===== config.mk =====
export PLATFORM = asap7
export DESIGN_NAME = uart_tx_arbiter_flat
export DESIGN_NICKNAME = d
export VERILOG_FILES = /design/src/rtl/uart_tx_arbiter_if.sv /design/src/rtl/uart_tx_arbiter.sv /design/src/flat_wrapper.sv
export SDC_FILE = /design/constraint.sdc
export NUM_CORES = 1
export LEC_CHECK = 0
export BUFFER_PORTS_ARGS = -buffer_cell BUFx3_ASAP7_75t_R
export CORE_ASPECT_RATIO = 0.6
export CORE_MARGIN = 0.5
export CORE_UTILIZATION = 52
export CORNER = TC
export CTS_BUF_LIST = BUFx16f_ASAP7_75t_R
export CTS_CLUSTER_DIAMETER = 8
export DETAILED_ROUTE_END_ITERATION = 10
export PLACE_DENSITY = 0.87
export SETUP_SLACK_MARGIN = 5.0
export SLEW_MARGIN = 0
export SYNTH_ARGS = -nofsm -noshare
export SYNTH_HDL_FRONTEND = slang
export SYNTH_SLANG_ARGS = --single-unit

===== constraint.sdc =====
# times in ps, capacitances in fF
create_clock -name clk -period 750 [get_ports clk]
set_clock_uncertainty 20 [all_clocks]
set_input_delay 150 -clock clk [delete_from_list [all_inputs] [get_ports clk]]
set_output_delay 150 -clock clk [all_outputs]
set_load 10 [all_outputs]

===== src/rtl/uart_tx_arbiter_if.sv =====
// Bundle between the four requesters, the arbiter and the serial sender.
//
// Handshakes (both four-phase, level based):
//   requester i : raises req_in[i] with its byte on data_in[8i+7:8i]; the
//                 arbiter answers with ack_out[i]; the requester drops
//                 req_in[i], then the arbiter drops ack_out[i].
//   sender      : arbiter raises XMT_REQ with XMT_DATA stable; the sender
//                 raises XMT_ACK when done; the arbiter drops XMT_REQ; the
//                 sender drops XMT_ACK.
// The master modport is the arbiter's view, the slave modport the environment's.
interface uart_tx_arbiter_if;
  logic [3:0]  req_in;
  logic [31:0] data_in;
  logic [3:0]  ack_out;
  logic        XMT_REQ;
  logic [7:0]  XMT_DATA;
  logic        XMT_ACK;

  modport master (
    input  req_in, data_in, XMT_ACK,
    output ack_out, XMT_REQ, XMT_DATA
  );

  modport slave (
    output req_in, data_in, XMT_ACK,
    input  ack_out, XMT_REQ, XMT_DATA
  );
endinterface


===== src/rtl/uart_tx_arbiter.sv =====
// Round-robin arbiter that lets four requesters share one serial sender.
// A winning requester's byte is captured on grant and held on XMT_DATA
// until the sender has finished; the requester is then acknowledged.
// Optional feature macro: XMT_ARB_TIMEOUT_EN -- aborts a transfer whose
// sender does not complete within TIMEOUT_CYCLES and flags timeout_err.
module uart_tx_arbiter #(
  parameter int unsigned TIMEOUT_CYCLES = 4096
) (
  input  logic                     clk,
  input  logic                     clr_n,
  uart_tx_arbiter_if.master        bus,
  output logic                     busy,
  output logic [1:0]               grant_id,
  output logic                     timeout_err,
  output logic [2:0]               fsm_state
);

  localparam logic [2:0] IDLE    = 3'd0;
  localparam logic [2:0] SEND    = 3'd1;
  localparam logic [2:0] RELEASE = 3'd2;
  localparam logic [2:0] DONE    = 3'd3;
  localparam logic [2:0] ABORT   = 3'd4;

  // The timeout counter needs at least one cycle of SEND before expiry.
  if (TIMEOUT_CYCLES < 2) begin : g_bad_timeout
    $error("uart_tx_arbiter: TIMEOUT_CYCLES must be at least 2");
  end

  logic [2:0] state;
  logic [1:0] last_grant;
  logic [7:0] data_q;
  logic [1:0] pick;
  logic       pick_valid;
  logic       expired;

  // Round-robin search starting just after the previous grantee; the
  // previous grantee itself is considered last so it cannot starve others.
  always_comb begin
    logic [1:0] cand;
    pick       = 2'd0;
    pick_valid = 1'b0;
    cand       = 2'd0;
    for (int k = 4; k >= 1; k--) begin
      cand = last_grant + 2'(k);
      if (bus.req_in[cand]) begin
        pick       = cand;
        pick_valid = 1'b1;
      end
    end
  end

`ifdef XMT_ARB_TIMEOUT_EN
  localparam int unsigned CNT_W = $clog2(TIMEOUT_CYCLES + 1);
  logic [CNT_W-1:0] to_cnt;

  assign expired = ((state == SEND) || (state == RELEASE)) &&
                   (to_cnt >= CNT_W'(TIMEOUT_CYCLES - 1));

  // Count cycles spent waiting on the sender; restart on every new grant.
  always_ff @(posedge clk or negedge clr_n) begin
    if (!clr_n) begin
      to_cnt <= '0;
    end else if ((state == IDLE) && pick_valid) begin
      to_cnt <= '0;
    end else if ((state == SEND) || (state == RELEASE)) begin
      to_cnt <= to_cnt + 1'b1;
    end
  end

  // Sticky error flag, cleared only by reset.
  always_ff @(posedge clk or negedge clr_n) begin
    if (!clr_n) begin
      timeout_err <= 1'b0;
    end else if (expired && !((state == SEND) && bus.XMT_ACK)) begin
      timeout_err <= 1'b1;
    end
  end
`else
  assign expired     = 1'b0;
  assign timeout_err = 1'b0;
`endif

  // Main FSM: grant, drive the sender handshake, acknowledge the requester.
  always_ff @(posedge clk or negedge clr_n) begin
    if (!clr_n) begin
      state      <= IDLE;
      grant_id   <= 2'd0;
      last_grant <= 2'd3;
      data_q     <= 8'h00;
    end else begin
      case (state)
        IDLE: begin
          if (pick_valid) begin
            grant_id   <= pick;
            last_grant <= pick;
            data_q     <= bus.data_in[{pick, 3'b000} +: 8];
            state      <= SEND;
          end
        end
        SEND: begin
          // A completing sender wins over a simultaneous expiry.
          if (bus.XMT_ACK) begin
            state <= RELEASE;
          end else if (expired) begin
            state <= DONE;
          end
        end
        RELEASE: begin
          if (!bus.XMT_ACK || expired) begin
            state <= DONE;
          end
        end
        DONE: begin
          if (!bus.req_in[grant_id]) begin
            state <= IDLE;
          end
        end
        ABORT:   state <= IDLE;
        default: state <= IDLE;
      endcase
    end
  end

  // Outputs decode the state register directly, so an asynchronous reset
  // removes XMT_REQ and ack_out without waiting for a clock edge.
  always_comb begin
    bus.ack_out  = 4'b0000;
    if (state == DONE) begin
      bus.ack_out[grant_id] = 1'b1;
    end
    bus.XMT_REQ  = (state == SEND);
    bus.XMT_DATA = data_q;
    busy         = (state != IDLE);
    fsm_state    = state;
  end

endmodule


===== src/flat_wrapper.sv =====
// flat-port wrapper written by rule: the top's interface ports become plain ports
module uart_tx_arbiter_flat 
#(
  parameter int unsigned TIMEOUT_CYCLES = 4096
)
  (clk, clr_n, busy, grant_id, timeout_err, fsm_state, bus_req_in, bus_data_in, bus_XMT_ACK, bus_ack_out, bus_XMT_REQ, bus_XMT_DATA);
  uart_tx_arbiter_if bus_i ();
  input  logic clk;
  input  logic clr_n;
  output logic busy;
  output logic [1:0] grant_id;
  output logic timeout_err;
  output logic [2:0] fsm_state;
  input wire logic [$bits(bus_i.req_in)-1:0] bus_req_in;
  input wire logic [$bits(bus_i.data_in)-1:0] bus_data_in;
  input wire logic [$bits(bus_i.XMT_ACK)-1:0] bus_XMT_ACK;
  output wire logic [$bits(bus_i.ack_out)-1:0] bus_ack_out;
  output wire logic [$bits(bus_i.XMT_REQ)-1:0] bus_XMT_REQ;
  output wire logic [$bits(bus_i.XMT_DATA)-1:0] bus_XMT_DATA;
  assign bus_i.req_in = bus_req_in;
  assign bus_i.data_in = bus_data_in;
  assign bus_i.XMT_ACK = bus_XMT_ACK;
  assign bus_ack_out = bus_i.ack_out;
  assign bus_XMT_REQ = bus_i.XMT_REQ;
  assign bus_XMT_DATA = bus_i.XMT_DATA;
  uart_tx_arbiter #(.TIMEOUT_CYCLES(TIMEOUT_CYCLES)) u_core (.clk(clk), .clr_n(clr_n), .bus(bus_i), .busy(busy), .grant_id(grant_id), .timeout_err(timeout_err), .fsm_state(fsm_state));
endmodule

# Word level (Yosys, flattened, before mapping)
# Cells that the tools add are included.
# classes
n_bitwise,0
n_mul,0
n_div,0
muxes,26
n_eq_ne,7
addsub,3
magnitude_cmp,6
reduce_logical,5
shifts,1
# ops
operator,n
$shiftx 32x6->8,1
$lt 2x3->1 const B,5
$mux 3,4
$pmux 3 s4,1
$bmux 1 s2,5
$mux 1,10
$mux 2,4
$eq 3x2->1 const B,2
$ne 2x2->1 const B,3
$add 2x2->2 const B,2
$mux 4,1
$reduce_and 4->1,1
$eq 3x1->1 const B,1
$logic_not 3->1,1
$reduce_bool 3->1,1
$add 2x1->2 const B,1
$demux 1 s2,1
$ge 2x1->1 const B,1
$ne 2x1->1 const B,1
$reduce_and 2->1,1
$logic_and 1x1->1,1
# totals
ff_bits,15
mem_count,0
latchBits,0
romBits,0
elab_cells,52
mem_bits_rw,0
in_bits,39
out_inout_bits,20

# Longest topological paths before layout
# logic_depth
depth_word,8
depth_mapped,7
depth_no_buf,5

# Least setup slack after synthesis
# OpenSTA, ideal clock, no wires.
# synth_path
path_kind,register -> output
from,register u_core.grant_id[0]
to,output bus_ack_out[1]
t_arrival_ps,213.0
path_slack_ps,367.0
stages_incl_launch_ff,3
n_path_buf,0
required_ps,580.0
path_cell_list,DFFASRHQNx1 > INVx1 > AND3x1
# synth_between
elab_chain_len,5
elab_cells_between_ends,6
cone_classes,2 x order compare; 3 x mux; 1 x reduce/logical
# synth_rtl
item,line,source
start: declaration,uart_tx_arbiter.sv:13,"output logic [1:0] grant_id,"
start signal: assignment,uart_tx_arbiter.sv:94,grant_id <= pick;
$lt 2x3->1 (implied by the code) / $ge 2x1->1 (equally long branches),uart_tx_arbiter.sv:129,bus.ack_out[grant_id] = 1'b1;
$logic_and 1x1->1 (implied by the code),uart_tx_arbiter.sv:129,
$mux 1 (implied by the code),uart_tx_arbiter.sv:129,
$demux 1 s2 *,uart_tx_arbiter.sv:129,
$mux 4 *,uart_tx_arbiter.sv:128,if (state == DONE) begin
end: declaration,flat_wrapper.sv:17,output wire logic [$bits(bus_i.ack_out)-1:0] bus_ack_out;
# Mark *: on every way between the ends. The rest lies on a longest branch, timed or not.

# Worst setup path in the final report
# layout_path
from,input bus_req_in[0]
to,register u_core.data_q[5] (netlist: u_core.bus.XMT_DATA[5])
# layout_between
elab_chain_len,7
elab_cells_between_ends,18
cone_classes,1 x shift; 16 x mux; 1 x reduce/logical
# layout_rtl
item,line,source
start: declaration,flat_wrapper.sv:14,input wire logic [$bits(bus_i.req_in)-1:0] bus_req_in;
$bmux 1 s2,uart_tx_arbiter.sv:45,if (bus.req_in[cand]) begin
$mux 1 (implied by the code),uart_tx_arbiter.sv:45,
$mux 2 / $mux 1 (equally long branches) (4 in series),uart_tx_arbiter.sv:45,
$shiftx 32x6->8 / $reduce_and 2->1 (equally long branches),--,
end signal: assignment,uart_tx_arbiter.sv:96,"data_q <= bus.data_in[{pick, 3'b000} +: 8];"
end: declaration,uart_tx_arbiter.sv:31,logic [7:0] data_q;
# Several ways; a longest one is shown, not always the timed one. The select of a mux whose other input is x is not followed.
# A chain may end at the register's enable or synchronous reset.

==> results by group <==
Layout
  • Most frequent cells in the layout: BUFx3 (56), AO21x1 (21), OA211x2 (19)
  • Final non-filler cell total: 222
  • Number of fill cells: 124
  • Area Growth Syn to Fin: 39.59%
  • Final #Nets: 232
  • ANT cells: 0
  • Most common cell after layout, fill and taps aside: BUFx3
  • Share of cells above drive strength 1: 0.5260

Critical path
  • Crit path max-delay family: compound AO/OA/AOI/OAI gates
  • Critical Path AT: about 430 ps
  • Reg2reg path depth: 4
  • Critical path buffers and inverters: 2
  • CP Launch Point: bus_req_in[0]
  • Max incr delay on CP: 103 ps
  • Crit-path cells: BUFx3 > INVx2 > AOI221x1 > OAI21x1 > AO21x1 > AO221x2
  • Required @ worst endpoint: 746 ps
  • Max Fanout on Critical Path: 17
  • Worst R2R Start: u_core.last_grant[0]$_DFFE_PN1P_
  • Crit end category: register
  • CP startpoint kind: input pin
  • Crit-path slowest cell: OAI21x1
  • WP depth: 6
  • Crit Path Class: input pin to register

Timing
  • Fin. max-slew vios: 0
  • # setup viols final: 0
  • Final worst setup slack: 316.3 ps
  • Final Cycle Share: 0.5783
  • Hold violation total from the final report: 0
  • Fmax: 2305 MHz
  • RSZ-0062 raised after global routing: false
  • Hold WS: 57.49 ps
  • Worst-Margin Slew: roughly 150 ps
  • Setup Total Neg Slack: 0 ps
  • Worst slew margin: 0.5169
  • Crit path time final: 433.8 ps

Placed design
  • DP Worst Slack: 287.8 ps
  • Post-DP HPWL: 313.7 um
  • Cell Count Post-Placement: 218
  • GPL Wtd Cong: 0.5702
  • IO Port Bufs: 56

Power
  • Internal: 125.3 uW
  • Switching Fraction: 0.4696
  • Power, Total: roughly 240 uW
  • Maximum VDD drop: 0.002633 V
  • Clock Power Share: 0.158
  • Sw power: 111.0 uW
  • P_leak: between 0.015 and 0.02 uW
  • Pwr/cell area: about 10,000 nW/um^2
  • Combinational power share: 0.631
  • Register share of total power: 0.211

Synth
  • Syn avg cell area: 0.1253 um^2
  • Seq/Total Area, Yosys: 0.3282
  • Yosys cell types: 25
  • Synthesized area: 16.17 um^2
  • Yosys warnings: 1
  • Synth Instances: around 130
  • Yosys reg bits: 14

Clock tree
  • CTS Hold Bufs: 0
  • Clk slew on worst S/H paths: 9 ps
  • CTS tree: built
  • Clock Latency Late Sink: 35 ps
  • Cts repair resizes: 0
  • CTS H-Tree Depth: 1
  • CTS max path bufs: 2
  • Root buffer cell: BUFx16f
  • Post-CTS Setup Inserts: 0
  • Clock Sinks: 14
  • CTS Buf Count: 3

Drt
  • Initial DRC count: 38
  • Post-DR vias/cell: 6.973
  • Post-Route WL: 392 um
  • WL/cell: 1.766 um
  • DRC: 0
  • Vias post-DR: 1,548
  • DRT antenna net count: 0
  • Drt pass-1 iters: 3

Die
  • Rows: 15
  • Starting Density: 0.5601
  • Core Area: ~29 um^2
  • DIE WIDTH: 8.198 um
  • Boundary pin count: 59
  • Die H: 5.319 um
  • Die area: 43.61 um^2

Min path
  • HP Start: u_core.grant_id[0]$_DFFE_PN0P_
  • Min-Delay Path Class: register to register
  • Hold Path Depth: 1

Global route
  • GR Util M2: 0.2965
  • Gr busiest metal: M2
  • First-pass GRT wire length: 634 um
  • M3 GRT Util: 0.2091
  • Grt ovf: 0
  • Number of global-route vias before repair: ~1,400
  • GR Util M4: 0.01423
  • Largest net degree at the start of global routing: 18
  • GRT Total Usage: 0.1157

Flow run
  • Max Cap Viol: 0

Status
  • Outcome: finished clean
==> area by class of cell <==
type,count,area (um^2),share of cell area
multi-input combinational,84,8.967,0.3973
sequential,14,5.307,0.2351
timing repair buffer,56,4.899,0.2171
clock buffer,3,0.9623,0.04264
tap,30,0.8748,0.03876
inverter,18,0.8019,0.03553
tie,16,0.6998,0.03101
clock inverter,1,0.05832,0.002584
==> cell families (layout without fill, tap and decap cells) <==
family	Yosys count	after routing	synth area share
buf+inv	29	78	0.1118
flops	14	14	0.3282
other cells	2	16	0.005410
compound gates	57	57	0.4031
simple gates	27	27	0.1515
==> worst register-to-register path, stage delays in order, from the launching register on <==
cell and delay (ps):
DFFASRHQNx1 74, AOI221x1 84, OAI21x1 105, AO21x1 39, AO221x2 32
==> registers in the layout (all words and copies together), names as in the netlist <==
name	cells
u_core.bus.XMT_DATA	8
u_core.fsm_state	2
u_core.grant_id	2
u_core.last_grant	2
==> metal layers <==
layer | wire length [um] | share of wire
M4 | 58 | 0.15
M5 | 23 | 0.059
M2 | 142 | 0.36
M3 | 168 | 0.43
M6 | 0 | 0
M7 | 0 | 0
==> synthesized netlist by cell type <==
cell type | number | area [um^2]
OR4x1 | 1 | 0.1021
OAI21x1 | 2 | 0.2333
NAND3x1 | 1 | 0.1604
BUFx6f | 2 | 0.2916
OR2x2 | 2 | 0.1750
AND3x1 | 4 | 0.3499
TIELOx1 | 1 | 0.04374
AO221x1 | 2 | 0.2916
OA211x2 | 19 | 2.216
BUFx2 | 7 | 0.5103
AND2x2 | 10 | 0.8748
AOI21x1 | 3 | 0.3499
AO21x1 | 21 | 1.837
BUFx4f | 1 | 0.1166
NOR2x1 | 4 | 0.3499
INVx1 | 17 | 0.7436
NAND2x1 | 4 | 0.3499
INVx2 | 1 | 0.05832
DFFASRHQNx1 | 14 | 5.307
AOI221x1 | 1 | 0.2041
TIEHIx1 | 1 | 0.04374
OR3x1 | 1 | 0.08748
BUFx3 | 1 | 0.08748
OA21x2 | 1 | 0.1021
AO221x2 | 8 | 1.283
==> final timing paths <==
check	end	slack, ps
worst max-delay path	u_core.bus.XMT_DATA[5]$_DFFE_PN0P_	316
worst max register to register	u_core.bus.XMT_DATA[5]$_DFFE_PN0P_	378
min in group asynchronous	u_core.bus.XMT_DATA[3]$_DFFE_PN0P_	96
max in group asynchronous	u_core.last_grant[1]$_DFFE_PN1P_	584
worst min-delay path	u_core.grant_id[0]$_DFFE_PN0P_	57
worst min register to register	u_core.grant_id[0]$_DFFE_PN0P_	57
==> power by group through the flow <==
stage	clock network (uW)	registers, uW	logic (uW)
final	37.3	49.9	149
after global routing	38.3	50.7	154
after CTS	37.4	49.7	149
after detailed placement	0	49.8	148
after global placement	0	49.4	147
after floorplan	0	42.4	132
==> per-stage QoR <==
stage               instance area [um^2]    util
finish                             22.57  0.7818
floorplan                          16.78       -
global placement                   21.55  0.7465
detailed placement                 21.55  0.7465
global route                       22.57  0.7818
CTS                                22.57  0.7818
Note: power is estimated with default switching activity, not from simulation.
